==> config.mk <==
export PLATFORM = asap7
export DESIGN_NAME = divider_int8_seq
export DESIGN_NICKNAME = d
export VERILOG_FILES = /design/src/rtl/divider_int8_seq.sv
export SDC_FILE = /design/constraint.sdc
export NUM_CORES = 1
export LEC_CHECK = 0
export BUFFER_PORTS_ARGS = -buffer_cell BUFx3_ASAP7_75t_R
export CAP_MARGIN = 20
export CORE_ASPECT_RATIO = 0.7
export CORE_MARGIN = 1
export CORE_UTILIZATION = 58
export CORNER = TC
export DETAILED_ROUTE_END_ITERATION = 10
export PLACE_DENSITY = 0.86
export SLEW_MARGIN = 10
export SYNTH_ARGS = -nofsm -noshare
export SYNTH_HDL_FRONTEND = slang
export SYNTH_SLANG_ARGS = --single-unit
==> constraint.sdc <==
# times in ps, capacitances in fF
create_clock -name clk -period 450 [get_ports clk]
set_input_delay 22.5 -clock clk [delete_from_list [all_inputs] [get_ports clk]]
set_output_delay 22.5 -clock clk [all_outputs]
set_load 3 [all_outputs]
==> src/rtl/divider_int8_seq.sv <==
// Sequential unsigned restoring divider producing one quotient bit per clock.
// Valid/ready handshakes on both sides; a zero divisor short-circuits to a flagged result.
module divider_int8_seq #(
    parameter int WIDTH = 8
) (
    input  logic             clk,
    input  logic             rst_n,
    input  logic             in_valid,
    output logic             in_ready,
    input  logic [WIDTH-1:0] dividend,
    input  logic [WIDTH-1:0] divisor,
    output logic             out_valid,
    input  logic             out_ready,
    output logic [WIDTH-1:0] quotient,
    output logic [WIDTH-1:0] remainder,
    output logic             div_by_zero
);
    localparam int CNT_W = $clog2(WIDTH + 1);

    typedef enum logic [1:0] {IDLE, CALC, DONE} state_t;

    state_t             state_reg, state_next;
    logic [WIDTH-1:0]   divisor_reg;
    logic [WIDTH-1:0]   q_work_reg;
    logic [WIDTH:0]     rem_work_reg;
    logic [CNT_W-1:0]   count_reg;
    logic [WIDTH-1:0]   quotient_reg;
    logic [WIDTH-1:0]   remainder_reg;
    logic               dbz_reg;

    logic               accept;
    logic               last_iter;
    logic               trial_ok;
    logic [WIDTH+1:0]   shifted;
    logic [WIDTH+1:0]   trial;
    logic [WIDTH:0]     rem_next;
    logic [WIDTH-1:0]   q_next;

    assign accept    = in_valid && (state_reg == IDLE);
    assign last_iter = (count_reg == CNT_W'(WIDTH - 1));

    // One restoring step: the sign of the trial difference decides the quotient bit.
    assign shifted  = {rem_work_reg, q_work_reg[WIDTH-1]};
    assign trial    = shifted - {2'b00, divisor_reg};
    assign trial_ok = !trial[WIDTH+1];
    assign rem_next = trial_ok ? trial[WIDTH:0] : shifted[WIDTH:0];
    assign q_next   = {q_work_reg[WIDTH-2:0], trial_ok};

    always_ff @(posedge clk or negedge rst_n) begin
        if (!rst_n) begin
            state_reg <= IDLE;
        end else begin
            state_reg <= state_next;
        end
    end

    always_comb begin
        state_next = state_reg;
        case (state_reg)
            IDLE: begin
                if (accept) begin
                    state_next = (divisor == '0) ? DONE : CALC;
                end
            end
            CALC: begin
                if (last_iter) begin
                    state_next = DONE;
                end
            end
            DONE: begin
                if (out_ready) begin
                    state_next = IDLE;
                end
            end
            default: state_next = IDLE;
        endcase
    end

    always_comb begin
        in_ready  = 1'b0;
        out_valid = 1'b0;
        case (state_reg)
            IDLE:    in_ready  = 1'b1;
            DONE:    out_valid = 1'b1;
            default: ;
        endcase
    end

    always_ff @(posedge clk or negedge rst_n) begin
        if (!rst_n) begin
            divisor_reg   <= '0;
            q_work_reg    <= '0;
            rem_work_reg  <= '0;
            count_reg     <= '0;
            quotient_reg  <= '0;
            remainder_reg <= '0;
            dbz_reg       <= 1'b0;
        end else begin
            case (state_reg)
                IDLE: begin
                    if (accept) begin
                        if (divisor == '0) begin
                            quotient_reg  <= '1;
                            remainder_reg <= dividend;
                            dbz_reg       <= 1'b1;
                        end else begin
                            divisor_reg  <= divisor;
                            q_work_reg   <= dividend;
                            rem_work_reg <= '0;
                            count_reg    <= '0;
                        end
                    end
                end
                CALC: begin
                    rem_work_reg <= rem_next;
                    q_work_reg   <= q_next;
                    count_reg    <= count_reg + CNT_W'(1);
                    if (last_iter) begin
                        quotient_reg  <= q_next;
                        remainder_reg <= rem_next[WIDTH-1:0];
                        dbz_reg       <= 1'b0;
                    end
                end
                default: ;
            endcase
        end
    end

    assign quotient    = quotient_reg;
    assign remainder   = remainder_reg;
    assign div_by_zero = dbz_reg;
endmodule

==> out/results.txt, run 1 <==
WL/cell -> 1.94 microns
DR vias/cell -> 7.29
Top FF cell, synth -> DFFASRHQNx1
Final Util -> 0.711
Skew final -> 7.40 ps
Cell repeated most along the worst path -> INVx1
Final Max Tran Viols -> 0
Initial Util -> 0.595
WHS Path Cells -> 5
Worst-path clk slew -> 48 ps
Die Y-Extent -> 9.45 microns
Type of the tightest min-delay check -> in2reg
Initial DRC Count -> 73
CTS root buf -> BUFx2
Pwr Density -> 17,600 nW/um^2
Ports -> 39
Leak Pwr -> 0.0372 uW
CTS Buf Count -> 5
Critical path depth -> 10
Worst r2r path cells -> 10
Achievable Freq -> 2.58 GHz
Fill cells -> 402
HPWL after DPL -> 711 microns
Total track usage -> 0.0997
Status -> finished, final reports clean
Sequential Area -> 18.2 sq um
Worst Setup Slack, final -> 62.3 ps
Maxcap violations -> 0
Fin crit share -> 0.861
Fin crit period -> 388 ps
Unique masters post-synth -> 46
Seq/Total Area, Yosys -> 0.396
Congestion Overflow GR -> 0
DRC -> 0
Hold Fails Final Rpt -> 0
CTS tree -> done
Ys Warns -> 1
Placed Instances -> 459
Largest register FFs -> 9
Nets@finish -> 459
Worst path max stage delay -> 72 ps
Mean Syn Cell Area -> 0.139 sq um
Rel. slew slack -> 0.442
Final setup viols -> 0
Pin count of the biggest net entering global routing -> 26
Area occupied by multi-input gates -> 24.1 sq um
Setup TNS Final -> 0 ps
Die area -> 119 sq um
Final ANT Viol Nets -> 0
CP Buf/Inv Count -> 2
H-tree level count -> 2
Die X-Extent -> 12.6 microns
Core area -> 77.2 sq um
RSZ-0062 raised after global routing -> false
Pre-CTS setup slack -> 76.4 ps
Critical path class -> reg2reg
ANT cells -> 0
Area Overhead vs Synth -> 19.4%
Worst-margin pin slew -> 179 ps
First-pass GRT wire length -> 1.55 mm
Post-route non-filler standard cell count -> 493
Worst-path maximum fanout -> 5
Final Power -> 963 uW
Req. time, crit path -> 493 ps
Number of global-route vias before repair -> 3,148
Total number of vias -> 3,593
Clock Sink Count -> 48
Slowest CP cell -> DFFASRHQNx1
Clock buffer depth -> 2
Asr flop ratio synth -> 1.00
Register bit total from synthesis -> 48
Worst path cell trace -> INVx1 -> AND2x2 -> FAx1 -> INVx1 -> MAJx2 -> AOI211x1 -> OA33x2 -> AOI21x1 -> AO22x1 -> OA22x2
Crit path launch type -> flop
Global placement routability congestion -> 0.593
I/O Buffers -> 38
# rows -> 27
Synth Instances -> 330
Top delay family on crit path -> compound AO/OA/AOI/OAI gates
Drt pass-1 iters -> 4
Share of cells above drive strength 1 -> 0.330
Maximum vdd drop -> 0.00663 V
Crit. End Element -> flop
Worst Path Arrival -> 431 ps
Clock insertion delay at the later pin of the skew report -> 58 ps
Post-Route WL -> 956 microns
Synthesized cell area -> 45.9 sq um
[timing repair]
action,CTS,global route
hold buffers,24,2
setup buffers,0,0
hold endpoints to repair,67,3
resized for setup,0,0
[Yosys cell counts (7+ instances only)]
| master | n | area [sq um] |
|---|---|---|
| OA21x2 | 13 | 1.33 |
| NAND2x1 | 20 | 1.75 |
| AND2x2 | 17 | 1.49 |
| DFFASRHQNx1 | 48 | 18.2 |
| AO21x1 | 26 | 2.27 |
| AND3x1 | 26 | 2.27 |
| OAI21x1 | 8 | 0.933 |
| BUFx2 | 7 | 0.510 |
| INVx1 | 55 | 2.41 |
| OA211x2 | 8 | 0.933 |
| AOI21x1 | 18 | 2.10 |
| OR4x1 | 7 | 0.714 |
[power by group]
part	switching, uW	internal, uW	total (uW)
clock network	41.8	31.4	73.2
registers	61.5	203	265
logic	329	296	625
[routing by layer]
metal	GRT usage	part of all wire	routed length, microns
M2	0.247	0.36	341
M3	0.187	0.46	439
M4	0.0335	0.16	156
M5	0.0185	0.020	19
M6	0	0	0
M7	0	0	0
[worst paths after layout]
path / start / end / slack (ps)
worst min-delay path: dividend[4] / q_work_reg[4] / 6
max in group asynchronous: rst_n / rem_work_reg[2] / 339
worst max register to register: divisor_reg[0] / remainder[1] / 62
worst min register to register: quotient[5] / quotient[5] / 55
worst max-delay path: divisor_reg[0] / remainder[1] / 62
min in group asynchronous: rst_n / remainder[3] / 10
[layout make-up]
cell class	count	share of cell area
Clock buffer	7	0.0141
Clock inverter	1	0.00186
Inverter	58	0.0473
Multi-Input combinational cell	211	0.440
Sequential cell	48	0.332
Tap cell	54	0.0287
Tie cell	48	0.0383
Timing Repair Buffer	66	0.0984
[logic make-up (layout without fill, tap and decap cells)]
group | count (synthesis) | after routing | share of synthesized area
flip-flops | 48 | 48 | 0.396
AO/OA/AOI/OAI | 112 | 112 | 0.309
XOR/XNOR | 7 | 7 | 0.0248
other | 1 | 48 | 0.000952
adder cells (fa/ha/maj) | 2 | 2 | 0.00730
AND/OR/NAND/NOR | 90 | 90 | 0.183
buffers and inverters | 70 | 132 | 0.0784
[worst reg2reg max path: stages, from the launching register on]
cell and delay [ps]:
DFFASRHQNx1 72, INVx1 20, AND2x2 28, FAx1 28
INVx1 19, MAJx2 29, AOI211x1 31, OA33x2 58
AOI21x1 30, AO22x1 38, OA22x2 24
[layout by cell type (no fill, tap or decap), drive strengths merged, types with 2 or more instances in the layout]
| cell | count |
|---|---|
| AND2 | 18 |
| AND3 | 26 |
| AND5 | 2 |
| AO21 | 26 |
| AO211 | 3 |
| AO22 | 5 |
| AO221 | 6 |
| AO222 | 5 |
| AOI21 | 18 |
| AOI211 | 3 |
| AOI22 | 4 |
| AOI221 | 2 |
| BUF | 73 |
| DFFASRHQN | 48 |
| INV | 59 |
| NAND2 | 21 |
| NOR2 | 3 |
| OA21 | 13 |
| OA211 | 8 |
| OA22 | 4 |
| OA31 | 4 |
| OAI21 | 8 |
| OR3 | 5 |
| OR4 | 7 |
| OR5 | 4 |
| TIEHI | 48 |
| XNOR2 | 5 |
| XOR2 | 2 |
[through the flow]
stage | instance area, sq um | hold WS, ps
finish | 54.8 | 6.13
CTS | 54.7 | 0.0964
detailed placement | 52.1 | 50.1
global route | 54.8 | 4.74
global placement | 52.1 | 50.0
floorplan | 48.0 | 1.34
No activity file was read; power rests on OpenSTA's default activity.
==> run 2: changes to the inputs <==
--- a/config.mk
+++ b/config.mk
@@ -7,12 +7,14 @@
 export LEC_CHECK = 0
 export BUFFER_PORTS_ARGS = -buffer_cell BUFx3_ASAP7_75t_R
 export CAP_MARGIN = 20
+export CELL_PAD_IN_SITES_DETAIL_PLACEMENT = 0
+export CELL_PAD_IN_SITES_GLOBAL_PLACEMENT = 1
 export CORE_ASPECT_RATIO = 0.7
 export CORE_MARGIN = 1
-export CORE_UTILIZATION = 58
+export CORE_UTILIZATION = 48
 export CORNER = TC
 export DETAILED_ROUTE_END_ITERATION = 10
-export PLACE_DENSITY = 0.86
+export PLACE_DENSITY = 0.87
 export SLEW_MARGIN = 10
 export SYNTH_ARGS = -nofsm -noshare
 export SYNTH_HDL_FRONTEND = slang
==> out/results.txt, run 2 (same netlist as run 1, synthesis figures left out) <==
Achievable Freq -> 2.64 GHz (+2.3%)
WL M3 -> 419 microns (-4.6%)
M4 routed WL -> 99 microns (-37%)
Leak Pwr -> 0.0362 uW (-2.6%)
Final Max Tran Viols -> 0 (unchanged)
HPWL after DPL -> 737 microns (+3.7%)
CP Buf/Inv Count -> 2 (unchanged)
Rel. slew slack -> 0.455 (+0.0128)
First-pass GRT wire length -> 1.53 mm (-1.4%)
Die area -> 139 sq um (+17%)
Cts hold-fix bufs -> 16 (-33%)
Core area -> 94.5 sq um (+22%)
Worst path cell trace -> INVx1 -> AND2x2 -> FAx1 -> INVx1 -> MAJx2 -> AOI211x1 -> OA33x2 -> AOI21x1 -> AO22x1 -> OA22x2
Pin count of the biggest net entering global routing -> 49 (+88%)
Pwr Density -> 17,700 nW/um^2 (+0.72%)
Ports -> 39 (unchanged)
Worst-margin pin slew -> 175 ps (-4.09 ps)
Total number of vias -> 3,486 (-3.0%)
Type of the tightest min-delay check -> in2reg
Crit path launch type -> flop
Worst path max stage delay -> 67 ps (-5 ps)
Commonest non-fill, non-tap cell in the layout -> INVx1
Worst-path clk slew -> 24 ps (-24 ps)
Maximum vdd drop -> 0.00414 V (-38%)
Req. time, crit path -> 492 ps (about the same)
I/O Buffers -> 38 (unchanged)
Drt pass-1 iters -> 4 (unchanged)
Cell repeated most along the worst path -> INVx1
WL M2 -> 433 microns (+27%)
CTS tree -> done
Global placement routability congestion -> 0.590 (-0.47%)
ANT cells -> 0 (unchanged)
Final Power -> 959 uW (-0.37%)
Die Y-Extent -> 10.2 microns (+7.8%)
DRC -> 0 (unchanged)
Fin crit share -> 0.842 (-0.0197)
CTS root buf -> BUFx4
CTS resizes -> 0 (unchanged)
Post-Route WL -> 969 microns (+1.4%)
Setup TNS Final -> 0 ps (unchanged)
Clock buffer depth -> 2 (unchanged)
Skew final -> 4.35 ps (-3.05 ps)
Final ANT Viol Nets -> 0 (unchanged)
Maxcap violations -> 0 (unchanged)
Share of cells above drive strength 1 -> 0.315 (-0.0156)
Status -> finished, final reports clean
Crit. End Element -> flop
Area Overhead vs Synth -> 18.1%
Final setup viols -> 0 (unchanged)
Congestion Overflow GR -> 0 (unchanged)
WL/cell -> 1.98 microns (+2.2%)
Nets@finish -> 449 (-2.2%)
RSZ-0062 raised after global routing -> false
DR vias/cell -> 7.13 (-2.2%)
Top delay family on crit path -> compound AO/OA/AOI/OAI gates
Initial DRC Count -> 102 (+40%)
Hold Fails Final Rpt -> 0 (unchanged)
Clock Sink Count -> 48 (unchanged)
Fin crit period -> 379 ps (-8.88 ps)
Clock insertion delay at the later pin of the skew report -> 58 ps (about the same)
Slowest CP cell -> DFFASRHQNx1
Worst Path Arrival -> 421 ps (-10 ps)
# rows -> 30 (+11%)
Setup Fix Bufs, Post-CTS -> 0 (unchanged)
Largest register FFs -> 9 (unchanged)
Total track usage -> 0.0866 (-0.0131)
H-tree level count -> 2 (unchanged)
Number of global-route vias before repair -> 3,081 (-2.1%)
Most frequent cells in the layout -> 55 x INVx1, 48 x DFFASRHQNx1, 48 x TIEHIx1, 40 x BUFx3
Critical path class -> reg2reg
Worst-path maximum fanout -> 5 (unchanged)
CTS Buf Count -> 5 (unchanged)
Initial Util -> 0.486 (-0.109)
Die X-Extent -> 13.7 microns (+8.4%)
==> run 2: cell types whose count changed in the layout (fill, tap and decap cells not counted) <==
cell	before	now
BUFx4	0	5
BUFx8	0	1
INVx5	1	0
BUFx10	2	0
BUFx2	31	18
==> run 2: worst register-to-register path, delay by kind of cell, from the launching register on <==
kind / cells / stage delay (ps)
AO/OA/AOI/OAI: 5 / 175
adder cells (fa/ha/maj): 2 / 55
buffers and inverters: 2 / 39
flip-flops: 1 / 67
AND/OR/NAND/NOR: 1 / 27
==> run 2: where the power goes <==
| group | total [uW] | switching, uW | internal [uW] |
|---|---|---|---|
| Combinational | 624 | 330 | 294 |
| Clock | 70.3 | 38.4 | 32.0 |
| Sequential | 265 | 61.0 | 204 |
| Total | 959 | 429 | 530 |
==> run 2: cell type report <==
cell class,instances,area (sq um)
Clock buffer,8,0.831
Fill cell,512,40.2
Inverter,58,2.60
Multi-Input combinational cell,211,24.1
Sequential cell,48,18.2
Tap cell,60,1.75
Tie cell,48,2.10
Timing Repair Buffer,56,4.67
==> run 2: path summary, 6_finish.rpt <==
check	from	end	slack [ps]	cells after the start
hold reg to reg	remainder[6]	remainder[6]	56	1
hold / removal	out_ready	state_reg[1]	2	4
setup / recovery	divisor_reg[0]	remainder[1]	71	10
max in group asynchronous	rst_n	quotient[1]	368	4
min in group asynchronous	rst_n	quotient[3]	10	3
setup reg to reg	divisor_reg[0]	remainder[1]	71	10
==> run 2: through the flow <==
stage	cells	area, sq um	worst slack (ps)	utilization	hold slack [ps]
2_1_floorplan	377	48.0	97.9	-	1.34
3_3_place_gp	465	52.2	84.9	0.553	49.8
3_5_place_dp	465	52.2	77.4	0.553	49.8
4_1_cts	489	54.2	76.1	0.574	1.70
5_1_grt	489	54.2	61.8	0.574	1.18
6_report	489	54.2	71.2	0.574	2.16
==> run 2: layer usage <==
metal,vias up,GRT usage,part of all wire
M6,0,0,0
M7,-,0,0
M5,0,0.0175,0.017
M3,230,0.151,0.43
M1,1309,-,-
M4,23,0.0219,0.10
M2,1924,0.233,0.45
==> run 3: changes to the inputs <==
--- a/config.mk
+++ b/config.mk
@@ -11,10 +11,10 @@
 export CELL_PAD_IN_SITES_GLOBAL_PLACEMENT = 1
 export CORE_ASPECT_RATIO = 0.7
 export CORE_MARGIN = 1
-export CORE_UTILIZATION = 48
+export CORE_UTILIZATION = 43
 export CORNER = TC
 export DETAILED_ROUTE_END_ITERATION = 10
-export PLACE_DENSITY = 0.87
+export PLACE_DENSITY = 0.83
 export SLEW_MARGIN = 10
 export SYNTH_ARGS = -nofsm -noshare
 export SYNTH_HDL_FRONTEND = slang
==> constraint.sdc (replaced) <==
# times in ps, capacitances in fF
create_clock -name clk -period 330 [get_ports clk]
set_input_delay 16.5 -clock clk [delete_from_list [all_inputs] [get_ports clk]]
set_output_delay 16.5 -clock clk [all_outputs]
set_load 3 [all_outputs]
==> out/results.txt, run 3 (same netlist as run 1, synthesis figures left out) <==
M4 routed WL -> 135 microns (+36%)
CTS Buf Count -> 5 (unchanged)
Pin count of the biggest net entering global routing -> 39 (-20%)
Top delay family on crit path -> compound AO/OA/AOI/OAI gates
Post-Route WL -> 1.05 mm (+8.5%)
Worst-path maximum fanout -> 5 (unchanged)
Area Overhead vs Synth -> 25.8%
Maximum vdd drop -> 0.00585 V (+41%)
Clock insertion delay at the later pin of the skew report -> 59 ps (about the same)
Clock Sink Count -> 48 (unchanged)
Most frequent cells in the layout -> 68 x BUFx3, 55 x INVx1, 48 x DFFASRHQNx1, 48 x TIEHIx1, 29 x BUFx2
Maxcap violations -> 0 (unchanged)
Crit. End Element -> flop
Global placement routability congestion -> 0.601 (+1.7%)
Final setup viols -> 18 (+18)
Die Y-Extent -> 10.6 microns (+4.5%)
Leak Pwr -> 0.0413 uW (+14%)
WL M3 -> 451 microns (+7.6%)
Final Max Tran Viols -> 0 (unchanged)
Initial DRC Count -> 79 (-23%)
Violated checks -> negative setup slack
Status -> finished with violations
Worst-path clk slew -> 29 ps (+5 ps)
Final ANT Viol Nets -> 0 (unchanged)
Total number of vias -> 3,736 (+7.2%)
WL M2 -> 447 microns (+3.2%)
Commonest non-fill, non-tap cell in the layout -> BUFx3
I/O Buffers -> 38 (unchanged)
CP Buf/Inv Count -> 2 (unchanged)
Drt pass-1 iters -> 4 (unchanged)
Cell repeated most along the worst path -> INVx1
Fin crit share -> 1.04 (+0.203)
Clock buffer depth -> 2 (unchanged)
Worst path max stage delay -> 65 ps (-2 ps)
Final Power -> 1400 uW (+46%)
Placed Instances -> 491 (+5.6%)
Req. time, crit path -> 386 ps (-106 ps)
Core area -> 103 sq um (+9.1%)
Skew final -> 4.00 ps (-0.345 ps)
Ports -> 39 (unchanged)
Rel. slew slack -> 0.447 (-0.00756)
Flop2flop setup slack -> -15 ps (-86 ps)
Area of placed instances -> 54.4 sq um (+4.2%)
Slowest CP cell -> DFFASRHQNx1
Fin crit period -> 345 ps (-34.0 ps)
Hold Fails Final Rpt -> 0 (unchanged)
HPWL after DPL -> 807 microns (+9.4%)
M2 Use GR -> 0.230 (-0.00236)
DRC -> 0 (unchanged)
Total track usage -> 0.0861 (-0.000530)
ANT cells -> 0 (unchanged)
Achievable Freq -> 2.90 GHz (+9.9%)
Type of the tightest min-delay check -> in2reg
Worst Path Arrival -> 401 ps (-20 ps)
Pwr Density -> 24,200 nW/um^2 (+37%)
Number of global-route vias before repair -> 3,294 (+6.9%)
Nets@finish -> 490 (+9.1%)
WL/cell -> 1.98 microns (-0.30%)
Final hold slack -> 2.51 ps (+0.349 ps)
Post-route non-filler standard cell count -> 532 (+8.8%)
Worst-margin pin slew -> 177 ps (+2.42 ps)
Worst path cell trace -> INVx1 -> AND2x2 -> FAx1 -> INVx1 -> MAJx2 -> AOI211x1 -> OA33x2 -> AND2x4 -> OA211x2 -> AO221x2
GR Util M4 -> 0.0268 (+0.00495)
# rows -> 31 (+3.3%)
Largest register FFs -> 9 (unchanged)
GR M3 Demand/Resource -> 0.148 (-0.00370)
Finished Cell Area -> 57.8 sq um (+6.6%)
CTS tree -> done
RSZ-0062 raised after global routing -> true
Initial Util -> 0.446 (-0.0405)
Die X-Extent -> 14.4 microns (+4.8%)
First-pass GRT wire length -> 1.68 mm (+9.5%)
CTS root buf -> BUFx4
H-tree level count -> 2 (unchanged)
Crit path launch type -> flop
Share of cells above drive strength 1 -> 0.385 (+0.0704)
Worst Setup Slack, final -> -14.8 ps (-86.0 ps)
Die area -> 153 sq um (+9.6%)
Most used routing layer -> M2
Congestion Overflow GR -> 0 (unchanged)
Critical path class -> reg2reg
DR vias/cell -> 7.02 (-1.5%)
-- run 3: worst paths after layout --
check / depth (start not counted) / endpoint / from
worst max-delay path: 10 / remainder[0] / divisor_reg[0]
worst min-delay path: 4 / q_work_reg[1] / dividend[1]
worst max register to register: 10 / remainder[0] / divisor_reg[0]
worst min register to register: 1 / quotient[6] / quotient[6]
max in group asynchronous: 5 / count_reg[3] / rst_n
min in group asynchronous: 5 / divisor_reg[0] / rst_n
-- run 3: timing repair --
action	in CTS	in global routing
setup buffers	2	2
pin swaps	13	4
endpoints found under the setup margin	18	18
hold endpoints to repair	68	0
hold buffers	29	0
resized for setup	4	0
-- run 3: per-stage QoR --
| stage | setup WS, ps | util | TNS [ps] |
|---|---|---|---|
| 2_1_floorplan | -21.7 | - | -239 |
| 3_3_place_gp | -12.3 | 0.528 | -112 |
| 3_5_place_dp | -15.2 | 0.528 | -174 |
| 4_1_cts | -17.9 | 0.559 | -199 |
| 5_1_grt | -24.8 | 0.561 | -326 |
| 6_report | -14.8 | 0.561 | -148 |
-- run 3: worst register-to-register path, stage by stage, from the launching register on --
cell and delay (ps):
DFFASRHQNx1 65, INVx1 16, AND2x2 25, FAx1 22, INVx1 17, MAJx2 28
AOI211x1 23, OA33x2 53, AND2x4 28, OA211x2 31, AO221x2 36
-- run 3: area by class of cell --
type | count | area (sq um)
fillers | 556 | 45.2
multi-input cells | 211 | 24.2
flip-flops and latches | 48 | 18.2
repair buffers | 97 | 8.06
inverters | 58 | 2.60
tie cells | 48 | 2.10
well taps | 62 | 1.81
clock buffers | 6 | 0.714
clock inverters | 2 | 0.160
-- run 3: power breakdown --
group	switching [uW]	internal, uW
sequential	67.6	279
combinational	487	465
clock	57.8	43.0
-- run 3: routing by layer --
layer,vias up,part of all wire
M2,2065,0.43
M6,0,0
M3,260,0.43
M5,0,0.016
M1,1391,-
M7,-,0
M4,20,0.13
